===== config.mk =====
export PLATFORM = ihp-sg13g2
export DESIGN_NAME = fetch_pc_unit
export DESIGN_NICKNAME = d
export VERILOG_FILES = /design/src/rtl/fetch_pc_unit.sv
export SDC_FILE = /design/constraint.sdc
export NUM_CORES = 1
export LEC_CHECK = 0
export ABC_AREA = 1
export BUFFER_PORTS_ARGS = -buffer_cell sg13g2_buf_2
export CORE_MARGIN = 30
export CORE_UTILIZATION = 30
export DETAILED_ROUTE_END_ITERATION = 12
export GPL_ROUTABILITY_DRIVEN = 0
export PLACE_DENSITY_LB_ADDON = 0.2
export SYNTH_ARGS = -nofsm -noshare
export SYNTH_HDL_FRONTEND = slang
export SYNTH_SLANG_ARGS = --single-unit

===== constraint.sdc =====
create_clock -name clk -period 3.87 [get_ports clk]
set_input_delay 0.387 -clock clk [delete_from_list [all_inputs] [get_ports clk]]
set_output_delay 0.387 -clock clk [all_outputs]
set_load 0.02 [all_outputs]

===== src/rtl/fetch_pc_unit.sv =====
// -----------------------------------------------------------------------------
// fetch_pc_unit
//   Instruction-fetch / program-counter stage sitting in front of the opcode
//   decoder. Holds the PC and fetches one instruction word at a time over a
//   req/ack handshake. It presents opcode/funct to the decoder and forms the
//   next PC from the decoder's jump/branch results when the instruction retires.
//
// Parameters
//   RESET_PC        PC loaded on reset
//   TIMEOUT_CYCLES  FETCH cycles without ack before fetch_err (0 = disabled)
//
// Build option
//   PC_ALIGN_CHK_EN  defined   : a misaligned next PC traps into the error
//                                state with the faulting address left in pc.
//                    undefined : next_pc[1:0] is silently forced to 2'b00.
//
// Ports
//   clk, rst_n            clock (rising edge), synchronous active-low reset
//   imem_req/imem_addr    fetch request and address (= pc)
//   imem_ack/imem_rdata   memory response
//   instr, instr_valid    latched instruction and its valid flag
//   opcode, funct         instr[31:26], instr[5:0] for the decoder
//   pc, pc_plus4          address of instr and its sequential successor
//   retire, stall         downstream completion handshake
//   jump, branch,
//   branch_taken, rs_val  redirect information, valid on the retire cycle
//   fetch_err             sticky fetch timeout / misalignment error
// -----------------------------------------------------------------------------
module fetch_pc_unit #(
  parameter logic [31:0] RESET_PC       = 32'h0000_0000,
  parameter int unsigned TIMEOUT_CYCLES = 16
) (
  input  logic        clk,
  input  logic        rst_n,
  output logic        imem_req,
  output logic [31:0] imem_addr,
  input  logic        imem_ack,
  input  logic [31:0] imem_rdata,
  output logic [31:0] instr,
  output logic        instr_valid,
  output logic [5:0]  opcode,
  output logic [5:0]  funct,
  output logic [31:0] pc,
  output logic [31:0] pc_plus4,
  input  logic        retire,
  input  logic        stall,
  input  logic [1:0]  jump,
  input  logic        branch,
  input  logic        branch_taken,
  input  logic [31:0] rs_val,
  output logic        fetch_err
);

  localparam logic [1:0] S_IDLE  = 2'd0;
  localparam logic [1:0] S_FETCH = 2'd1;
  localparam logic [1:0] S_HOLD  = 2'd2;
  localparam logic [1:0] S_ERR   = 2'd3;

  // Counter only needs to reach TIMEOUT_CYCLES-1.
  localparam int unsigned     CNT_W    = (TIMEOUT_CYCLES > 2) ? $clog2(TIMEOUT_CYCLES) : 1;
  localparam logic [CNT_W-1:0] CNT_LAST = CNT_W'(TIMEOUT_CYCLES - 1);
  localparam bit               TO_EN    = (TIMEOUT_CYCLES != 0);

  logic [1:0]       state_q, state_d;
  logic [31:0]      pc_q, pc_d;
  logic [31:0]      instr_q, instr_d;
  logic [CNT_W-1:0] cnt_q, cnt_d;
  logic             err_q, err_d;

  logic [31:0]        pc_plus4_w;
  logic [31:0]        jump_tgt;
  logic signed [31:0] br_off;
  logic [31:0]        next_pc;
  logic               retire_go;

  assign pc_plus4_w = pc_q + 32'd4;
  assign jump_tgt   = {pc_plus4_w[31:28], instr_q[25:0], 2'b00};
  assign br_off     = {{14{instr_q[15]}}, instr_q[15:0], 2'b00};
  assign retire_go  = retire && !stall;

  // Redirect priority: J/JAL, then JR, then taken branch, else sequential.
  // jump==2'b11 falls into the sequential/branch path.
  always_comb begin
    next_pc = pc_plus4_w;
    case (jump)
      2'b01:   next_pc = jump_tgt;
      2'b10:   next_pc = rs_val;
      default: begin
        if (branch && branch_taken) begin
          next_pc = pc_plus4_w + $unsigned(br_off);
        end
      end
    endcase
  end

  always_comb begin
    state_d = state_q;
    pc_d    = pc_q;
    instr_d = instr_q;
    cnt_d   = cnt_q;
    err_d   = err_q;
    case (state_q)
      S_IDLE: begin
        state_d = S_FETCH;
      end
      S_FETCH: begin
        if (imem_ack) begin
          instr_d = imem_rdata;
          cnt_d   = '0;
          state_d = S_HOLD;
        end else begin
          cnt_d = cnt_q + 1'b1;
          if (TO_EN && (cnt_q == CNT_LAST)) begin
            state_d = S_ERR;
            err_d   = 1'b1;
          end
        end
      end
      S_HOLD: begin
        if (retire_go) begin
`ifdef PC_ALIGN_CHK_EN
          // Faulting address stays visible in pc for diagnosis.
          pc_d = next_pc;
          if (next_pc[1:0] != 2'b00) begin
            state_d = S_ERR;
            err_d   = 1'b1;
          end else begin
            state_d = S_FETCH;
          end
`else
          pc_d    = {next_pc[31:2], 2'b00};
          state_d = S_FETCH;
`endif
        end
      end
      default: begin
        // S_ERR is left only through reset.
        state_d = S_ERR;
      end
    endcase
  end

  always_ff @(posedge clk) begin
    if (!rst_n) begin
      state_q <= S_IDLE;
      pc_q    <= RESET_PC;
      instr_q <= '0;
      cnt_q   <= '0;
      err_q   <= 1'b0;
    end else begin
      state_q <= state_d;
      pc_q    <= pc_d;
      instr_q <= instr_d;
      cnt_q   <= cnt_d;
      err_q   <= err_d;
    end
  end

  assign imem_req    = (state_q == S_FETCH);
  assign imem_addr   = pc_q;
  assign instr       = instr_q;
  assign instr_valid = (state_q == S_HOLD);
  assign opcode      = instr_q[31:26];
  assign funct       = instr_q[5:0];
  assign pc          = pc_q;
  assign pc_plus4    = pc_plus4_w;
  assign fetch_err   = err_q;

endmodule


; Word level (Yosys, flattened, before mapping)
; Index checks and enable logic that the tools add are counted.
[word_totals]
reg_bits = 69
out_inout_bits = 143
wordCells = 31
[classes]
addsub = 3
eq_ne = 7
mux = 7
bitwise = 1
n_reduce_logical = 8
[ops]
columns = cell, n
row1 = case mux 32 bit (2 select lines), 1
row2 = adder 32 x 3 -> 32 bit (second input constant), 1
row3 = adder 32 bit, 1
row4 = two-way mux 32 bit, 1
row5 = two-way mux 2 bit, 3
row6 = case mux 2 bit (3 select lines), 1
row7 = AND reduction 2 bit, 3
row8 = adder 4 x 1 -> 4 bit (second input constant), 1
row9 = equality test 2 x 1 -> 1 bit (second input constant), 2
row10 = equality test 2 bit (second input constant), 2
row11 = equality test 4 bit (second input constant), 1
row12 = two-way mux 4 bit, 1
row13 = inequality test 3 x 1 -> 1 bit (second input constant), 1
row14 = AND reduction 3 bit, 1
row15 = logical AND 1 bit, 2
row16 = logical NOT 2 bit, 1
row17 = inequality test 2 x 1 -> 1 bit (second input constant), 1
row18 = logical NOT 1 bit, 1
row19 = inverter 1 bit, 1

; Depth between registers and ports, before layout
; Gate-level depths: netlist (run 1).
[logic_depth]
depth_word = 4
ltp_mapped = 40

; Least setup slack after synthesis (run 1)
; No wires, ideal clock.
[synth_timing]
path_type = register to register
startpoint = reg pc_q[2], in the netlist imem_addr[2]
endpoint = reg pc_q[30], in the netlist imem_addr[30]
setup_ps = 125
arrival_time_ps = 3136
path_slack_ps = 609
stages_incl_launch_ff = 37
n_path_buf = 1
cell_sequence = dfrbpq_1 > buf_8 > nand2_2 > nor2_2 > nand3_1 > inv_2 > nand3_1 > nor2_2 > nand2_2 > nor2_2 > nand2_2 > nor2_2 > nand2_2 > nor3_2 > nand2_2 > nor2_2 > nand2_2 > nor2_2 > nand2_2 > nor2_2 > inv_2 > nor2_2 > inv_2 > nor3_2 > nand2_2 > xnor2_1 > xnor2_1 > nor2_1 > nand2_1 > nand2_1 > nand2_2 > nand2_2 > o21ai_1 > nand2_1 > nand2b_1 > nand3_1 > a21oi_1
[synth_via]
elab_chain_cells = 4
[synth_lines]
columns = element, line
row1 = from (decl), 65  ; logic [31:0] pc_q, pc_d;
row2 = from (signal assigned), 152  ; pc_q <= pc_d;
row3 = adder 32 x 3 -> 32 bit, 76  ; assign pc_plus4_w = pc_q + 32'd4;
row4 = via pc_plus4[27], 44  ; output logic [31:0] pc_plus4,
row5 = adder 32 bit, 90  ; next_pc = pc_plus4_w + $unsigned(br_off);
row6 = two-way mux 32 bit, 89  ; if (branch && branch_taken) begin
row7 = case mux 32 bit (2 select lines), 85  ; case (jump)
; The timed path passes the listed nets, and every way through them passes these cells.
; A chain may end at the register's enable or synchronous reset.

; Worst setup path after layout (run 1)
[layout_timing]
startpoint = reg pc_q[4], in the netlist imem_addr[4]
endpoint = out pc_plus4[30]
[layout_via]
elab_chain_cells = 1
[layout_lines]
columns = element, line
row1 = adder 32 x 3 -> 32 bit, 76
row2 = to (decl), 44
; No other way between the ends.

==> impl_table.tex, run 1 <==
\begin{tabular}{lr}
\hline
Metric & Value \\
\hline
\multicolumn{2}{l}{\textbf{Run status}} \\
Outcome & finished with violations \\
Violated checks & fanout limit \\
\multicolumn{2}{l}{\textbf{Critical path}} \\
Worst EP required & around 3.5 ns \\
Category of the critical setup timing path & flip-flop to output port \\
Arr. time, crit path & between 3 and 4 ns \\
Delay of the slowest cell on the worst path & roughly 0.24 ns \\
Kind of start point of the critical path & flip-flop \\
Endpoint class of the critical path & output port \\
Cell mode on critical path & sg13g2\_nor2\_2 \\
Cell family with the largest share of critical-path delay & simple AND/OR/NAND/NOR gates \\
WP buf/inv & 6 \\
Slowest stage cell, crit path & sg13g2\_xor2\_1 \\
CP Max Fanout & 6 \\
\multicolumn{2}{l}{\textbf{GRT}} \\
Number of global-route vias before repair & between 5000 and 6000 \\
Global Route Metal2 Usage & 0.1549 \\
Wire length of the first global-routing pass & roughly 42 mm \\
Metal4 routing resource usage after global routing & 0 \\
Busiest layer in global routing & Metal2 \\
Initial antenna violation count & 0 \\
Aggregate global-route resource usage & 0.06684 \\
GRT Metal3 Usage & 0.1162 \\
Pin count of the biggest net entering global routing & 17 \\
Overflow left after global routing & 0 \\
\multicolumn{2}{l}{\textbf{Routing}} \\
Total detailed-routing wirelength & about 29 mm \\
Detailed-routing wirelength on Metal2 & 15.15 mm \\
Post-detailed-route wirelength per cell & 27.34 um \\
Routed via count & $\sim$5600 \\
Average vias per placed instance & 5.259 \\
Length of routed Metal4 wiring & approximately 360 um \\
Post-route DRC & 0 \\
ANT nets after route & 0 \\
Starting DRT DRC Count & 238 \\
Pre-Repair DR Iteration Count & 4 \\
Metal3 WL post-DR & 13.63 mm \\
\multicolumn{2}{l}{\textbf{Job}} \\
Max-Cap Viols & 0 \\
\multicolumn{2}{l}{\textbf{Synth}} \\
Synthesis-stage register bit count & between 60 and 70 \\
Sequential fraction of the synthesis area & 0.3527 \\
Number of library cell types mapped by synthesis & 28 \\
Mapped Cells & approximately 780 \\
Number of warnings printed during yosys synthesis & 1 \\
Syn Std Cell Area & between 9000 and 10000 um\^{}2 \\
Primary flip-flop cell chosen by synthesis mapping & sg13g2\_dfrbpq\_1 \\
Avg Inst Size Synth & between 10 and 15 um\^{}2 \\
\multicolumn{2}{l}{\textbf{Placed design}} \\
Cell count after placement & between 1000 and 1500 \\
Placed wire-length estimate & 24.63 mm \\
I/O Buffers & roughly 210 \\
Pre-CTS worst setup slack & 0.2818 ns \\
\multicolumn{2}{l}{\textbf{Power and ir drop}} \\
Cell area power density & 175.9 nW/um\^{}2 \\
Power consumption & around 2.2 mW \\
Peak supply drop & around 5000 uV \\
Leakage power figure & roughly 1200 nW \\
\multicolumn{2}{l}{\textbf{CTS}} \\
Level count of the clock H-tree & 4 \\
TritonCTS Buffers & 17 \\
Number of hold-repair buffers added at the cts stage & 0 \\
Insertion delay of the later-clocked pin in the worst-skew pair & 0.31 ns \\
Total clock sinks & 69 \\
Clock slew seen by the registers of the worst setup and hold paths & 0.03 ns \\
CTS root buffer & sg13g2\_buf\_8 \\
Number of buffers on the longest clock path & 2 \\
TritonCTS clock tree & done \\
\multicolumn{2}{l}{\textbf{Floorplan}} \\
Core region area & 31640 um\^{}2 \\
Initial core utilization & 0.3029 \\
DIE WIDTH & roughly 240 um \\
Number of rows created at floorplan & 47 \\
Count of boundary I/O pins & $\sim$220 \\
Die area & between 50000 and 60000 um\^{}2 \\
Die outline height & $\sim$240 um \\
Number of tap instances & 0 \\
\multicolumn{2}{l}{\textbf{STA}} \\
Post-layout min period & between 3 and 4 ns \\
Final Hold Fails & 0 \\
Setup-violating endpoint count in the final report & 0 \\
Relative slew margins & 0.8327 \\
Max-slew violation count & 0 \\
Peak clock frequency supported by timing & between 200 and 300 MHz \\
Largest clock skew in the final design & 0.01492 ns \\
Max-fanout violation count & 1 \\
Hold slack & around 0.24 ns \\
Final Cycle Share & 0.9288 \\
Post-route setup slack & between 0.2 and 0.3 ns \\
Measured slew at the worst slew-check pin & roughly 0.42 ns \\
\multicolumn{2}{l}{\textbf{Finish}} \\
Number of fill cells in the layout & approximately 2100 \\
Sequential cell area & between 3000 and 4000 um\^{}2 \\
Commonest cells after routing, fill and taps aside & sg13g2\_buf\_2, sg13g2\_inv\_1, sg13g2\_nand2\_1, sg13g2\_a21oi\_1 \\
Commonest non-fill, non-tap cell in the layout & sg13g2\_buf\_2 \\
Synth-to-Final Area Change & 31.98\% \\
Area of the multi-input gates & 4886 um\^{}2 \\
Number of diodes added for antenna fixing & 0 \\
Fraction of final layout cells sized beyond drive strength 1 & 0.2383 \\
Non-filler instance count after layout & 1066 \\
Final net count & between 1000 and 1500 \\
\multicolumn{2}{l}{\textbf{Worst hold path}} \\
Type of the worst min-delay path & primary input to flip-flop \\
\hline
\end{tabular}
[synthesized netlist by cell type, drive strengths merged (2+ instances only)]
library cell / instances / share of area
nor2: 81 / 0.065
a21oi: 83 / 0.079
buf: 87 / 0.068
and2: 3 / 0.0028
dfrbpq: 69 / 0.35
inv: 120 / 0.069
nor2b: 12 / 0.011
nand2b: 11 / 0.010
xnor2: 38 / 0.058
nand2: 95 / 0.076
xor2: 7 / 0.011
a221oi: 56 / 0.085
o21ai: 71 / 0.067
nor3: 7 / 0.0081
nand3b: 2 / 0.0027
nand3: 31 / 0.029
[routing by layer]
| layer | vias up | share of wire |
|---|---|---|
| Metal5 | - | 0 |
| Metal3 | 57 | 0.47 |
| Metal4 | 0 | 0.012 |
| Metal1 | 3086 | - |
| Metal2 | 2463 | 0.52 |
[metrics by stage]
step / TNS, ns / instance area, um^2 / util
after floorplan: 0 / 10110 / -
final: 0 / 12650 / 0.3998
after global placement: 0 / 11730 / 0.3706
after CTS: 0 / 12540 / 0.3962
after detailed placement: 0 / 11730 / 0.3706
after global routing: -0.02461 / 12650 / 0.3998
[registers in the layout (all words and copies together) (netlist names)]
signal     cells
state_q        2
cnt_q          4
instr         32
imem_addr     30
fetch_err      1
[path summary, 6_finish.rpt]
path	startpoint	end	slack [ns]	depth (start not counted)
hold reg to reg	cnt_q[1]$_SDFFE_PN0P_	cnt_q[1]$_SDFFE_PN0P_	0.29	2
setup / recovery	imem_addr[4]$_SDFFE_PN0P_	pc_plus4[30]	0.28	28
hold / removal	imem_rdata[26]	instr[26]$_SDFFE_PN0P_	0.24	3
setup reg to reg	imem_addr[4]$_SDFFE_PN0P_	imem_addr[31]$_SDFFE_PN0P_	0.37	39
[power by group]
group | internal [mW] | switching (mW)
combinational | 0.103 | 0.184
clock | 0.627 | 0.275
sequential | 1.01 | 0.0221
[worst min-delay path: cells and delay by family]
kind / cells / cell delay [ns]
buffers and inverters: 2 / 0.09
AOI/OAI and AO/OA: 1 / 0.05
[cell type report]
class | instances | area share
Timing Repair Buffer | 273 | 0.1868
Multi-Input combinational cell | 501 | 0.3863
Inverter | 120 | 0.05236
Clock inverter | 11 | 0.004734
Tie cell | 75 | 0.04304
Clock buffer | 17 | 0.05925
Sequential cell | 69 | 0.2675
[logic make-up after synthesis]
kind of cell	after synthesis	share of synthesized area
compound gates	211	0.2317
xor+xnor	45	0.06816
buf+inv	207	0.1367
flops	69	0.3527
other cells	2	0.001515
simple gates	245	0.2092
[repair_timing]
item	CTS	global route
setup endpoints to repair	0	6
endpoints found under the hold margin	0	0
setup buffers	0	13
resized for setup	0	5
(Power assumes the default switching activity.)
==> run 2, diff against run 1 <==
- CAP_MARGIN: default -> 20
- GPL_TIMING_DRIVEN: default -> 0
==> impl_table.tex, run 2 (synthesis results as in run 1) <==
\begin{tabular}{lr}
\hline
Metric & Value \\
\hline
\multicolumn{2}{l}{\textbf{Routing}} \\
Pre-Repair DR Iteration Count & 7 (was 4) \\
Routed via count & 6107 (was 5606) \\
Post-route DRC & 0 (unchanged) \\
Post-detailed-route wirelength per cell & 30.78 um (was 27.34 um) \\
Average vias per placed instance & 5.310 (was 5.259) \\
Starting DRT DRC Count & 313 (was 238) \\
Total detailed-routing wirelength & 35.39 mm (was 29.15 mm) \\
ANT nets after route & 0 (unchanged) \\
\multicolumn{2}{l}{\textbf{CTS}} \\
Total clock sinks & 69 (unchanged) \\
Number of buffers on the longest clock path & 2 (unchanged) \\
Level count of the clock H-tree & 4 (unchanged) \\
Clock slew seen by the registers of the worst setup and hold paths & 0.03 ns (about the same) \\
Number of hold-repair buffers added at the cts stage & 0 (unchanged) \\
Insertion delay of the later-clocked pin in the worst-skew pair & 0.31 ns (about the same) \\
CTS root buffer & sg13g2\_buf\_8 (unchanged) \\
TritonCTS clock tree & done (unchanged) \\
TritonCTS Buffers & 17 (unchanged) \\
\multicolumn{2}{l}{\textbf{Job}} \\
Max-Cap Viols & 0 (unchanged) \\
\multicolumn{2}{l}{\textbf{Power and ir drop}} \\
Internal & 1.754 mW (was 1.743 mW) \\
Leakage power figure & 1192 nW (was 1241 nW) \\
Peak supply drop & 3391 uV (was 4998 uV) \\
Power consumption & 2.266 mW (was 2.225 mW) \\
Switching power & 0.5104 mW (was 0.4807 mW) \\
Clock share of power & 0.401 (was 0.406) \\
Proportion of power drawn by combinational gates & 0.142 (was 0.129) \\
Share of total power consumed by net switching & 0.2252 (was 0.2161) \\
Cell area power density & 170.5 nW/um\^{}2 (was 175.9 nW/um\^{}2) \\
Sequential power share & 0.457 (was 0.465) \\
\multicolumn{2}{l}{\textbf{Floorplan}} \\
Number of rows created at floorplan & 47 (unchanged) \\
Die area & 56990 um\^{}2 (unchanged) \\
Number of tap instances & 0 (unchanged) \\
Initial core utilization & 0.3029 (unchanged) \\
DIE WIDTH & 238.7 um (unchanged) \\
Count of boundary I/O pins & 216 (unchanged) \\
Core region area & 31640 um\^{}2 (unchanged) \\
Die outline height & 238.7 um (unchanged) \\
\multicolumn{2}{l}{\textbf{Finish}} \\
Commonest cells after routing, fill and taps aside & sg13g2\_buf\_2, sg13g2\_buf\_1, sg13g2\_inv\_1, sg13g2\_nand2\_1, sg13g2\_a21oi\_1 (was sg13g2\_buf\_2, sg13g2\_inv\_1, sg13g2\_nand2\_1, sg13g2\_a21oi\_1) \\
Area of the multi-input gates & 4890 um\^{}2 (was 4886 um\^{}2) \\
Number of flip-flops under the largest register name & 32 (unchanged) \\
Non-filler instance count after layout & 1150 (was 1066) \\
Final instance area & 13290 um\^{}2 (was 12650 um\^{}2) \\
Synth-to-Final Area Change & 38.66\% (was 31.98\%) \\
Final net count & 1214 (was 1130) \\
Sequential cell area & 3384 um\^{}2 (unchanged) \\
Commonest non-fill, non-tap cell in the layout & sg13g2\_buf\_2 (unchanged) \\
Number of fill cells in the layout & 2144 (was 2092) \\
Fraction of final layout cells sized beyond drive strength 1 & 0.2252 (was 0.2383) \\
Number of diodes added for antenna fixing & 0 (unchanged) \\
\multicolumn{2}{l}{\textbf{STA}} \\
Max-fanout violation count & 1 (unchanged) \\
Peak clock frequency supported by timing & 279.6 MHz (was 278.2 MHz) \\
Final Hold Fails & 0 (unchanged) \\
Measured slew at the worst slew-check pin & 0.3284 ns (was 0.4196 ns) \\
Hold slack & 0.2380 ns (was 0.2449 ns) \\
Relative slew margins & 0.8690 (was 0.8327) \\
Post-layout min period & 3.576 ns (was 3.594 ns) \\
Max-slew violation count & 0 (unchanged) \\
Largest clock skew in the final design & 0.01508 ns (was 0.01492 ns) \\
Final Cycle Share & 0.9241 (was 0.9288) \\
Setup-violating endpoint count in the final report & 0 (unchanged) \\
Post-route setup slack & 0.2937 ns (was 0.2757 ns) \\
\multicolumn{2}{l}{\textbf{Run status}} \\
Outcome & finished with violations (unchanged) \\
Violated checks & fanout limit (unchanged) \\
\multicolumn{2}{l}{\textbf{Critical path}} \\
Endpoint class of the critical path & output port (unchanged) \\
Cell family with the largest share of critical-path delay & simple AND/OR/NAND/NOR gates (unchanged) \\
Kind of start point of the critical path & flip-flop (unchanged) \\
Register-to-register setup slack & 0.36 ns (was 0.37 ns) \\
Number of cells on the critical path & 32 (was 28) \\
Category of the critical setup timing path & flip-flop to output port (unchanged) \\
Worst EP required & 3.48 ns (about the same) \\
Delay of the slowest cell on the worst path & 0.20 ns (was 0.24 ns) \\
CP Max Fanout & 6 (unchanged) \\
Depth of the worst register-to-register path & 41 (was 39) \\
Arr. time, crit path & 3.19 ns (was 3.21 ns) \\
WP buf/inv & 8 (was 6) \\
Slowest stage cell, crit path & sg13g2\_dfrbpq\_2 (was sg13g2\_xor2\_1) \\
\multicolumn{2}{l}{\textbf{GRT}} \\
Initial antenna violation count & 0 (unchanged) \\
Aggregate global-route resource usage & 0.08108 (was 0.06684) \\
Wire length of the first global-routing pass & 49.67 mm (was 41.96 mm) \\
Number of global-route vias before repair & 6212 (was 5770) \\
Overflow left after global routing & 0 (unchanged) \\
Pin count of the biggest net entering global routing & 17 (unchanged) \\
\multicolumn{2}{l}{\textbf{Placed design}} \\
Total cell area at the placement stage & 12240 um\^{}2 (was 11730 um\^{}2) \\
Placed wire-length estimate & 29.65 mm (was 24.63 mm) \\
Cell count after placement & 1094 (was 1025) \\
I/O Buffers & 206 (was 207) \\
Pre-CTS worst setup slack & 0.2241 ns (was 0.2818 ns) \\
\multicolumn{2}{l}{\textbf{Worst hold path}} \\
Number of stages on the worst hold path & 3 (unchanged) \\
Type of the worst min-delay path & primary input to flip-flop (unchanged) \\
\hline
\end{tabular}
[run 2: changes by cell type in the layout (fill, tap and decap cells not counted)]
cell            change
sg13g2_inv_2        +2
sg13g2_buf_1       +82
sg13g2_nand2_2      +1
sg13g2_buf_8        +1
sg13g2_nand2_1      -1
sg13g2_buf_4        +1
sg13g2_inv_1        -2
[run 2: path summary, 6_finish.rpt]
kind	start	endpoint
setup / recovery	imem_addr[2]$_SDFFE_PN0P_	pc_plus4[31]
hold / removal	imem_rdata[6]	instr[6]$_SDFFE_PN0P_
setup reg to reg	imem_addr[2]$_SDFFE_PN0P_	imem_addr[30]$_SDFFE_PN0P_
hold reg to reg	cnt_q[1]$_SDFFE_PN0P_	cnt_q[1]$_SDFFE_PN0P_
[run 2: metrics by stage]
step,util,setup TNS (ns)
CTS,0.4130,0
global placement,0.3787,0
detailed placement,0.3870,0
global route,0.4200,-0.08083
floorplan,-,0
finish,0.4200,0
[run 2: power groups by stage]
stage	clock (mW)	sequential, mW	combinational, mW
floorplan	0	1.06	0.161
global placement	0	1.04	0.303
detailed placement	0	1.04	0.320
CTS	0.921	1.04	0.321
global route	0.958	1.04	0.354
finish	0.909	1.04	0.322
[run 2: tightest hold or removal path, stage by stage]
cell	delay (ns)
sg13g2_buf_2	0.06
sg13g2_inv_1	0.03
sg13g2_a21oi_1	0.05
[run 2: metal layers]
| layer | track usage | vias up | routed length (um) |
|---|---|---|---|
| Metal3 | 0.1347 | 93 | 16290 |
| Metal5 | 0 | - | 15 |
| Metal4 | 0.0009047 | 2 | 741 |
| Metal2 | 0.1950 | 2765 | 18350 |
| Metal1 | - | 3247 | - |
[run 2: what timing repair did]
action / in CTS / in global routing
gates cloned: 0 / 0
setup buffers: 2 / 26
hold endpoints to repair: 0 / 0
pin swaps: 1 / 16
resized for setup: 0 / 8
endpoints found under the setup margin: 2 / 7
[run 2: layout make-up]
cell class / instances / area share
sequential: 69 / 0.2546
timing repair buffer: 270 / 0.1765
inverter: 120 / 0.05011
multi-input combinational: 501 / 0.3680
tie: 75 / 0.04096
buffer: 87 / 0.04888
clock buffer: 17 / 0.05639
clock inverter: 11 / 0.004506
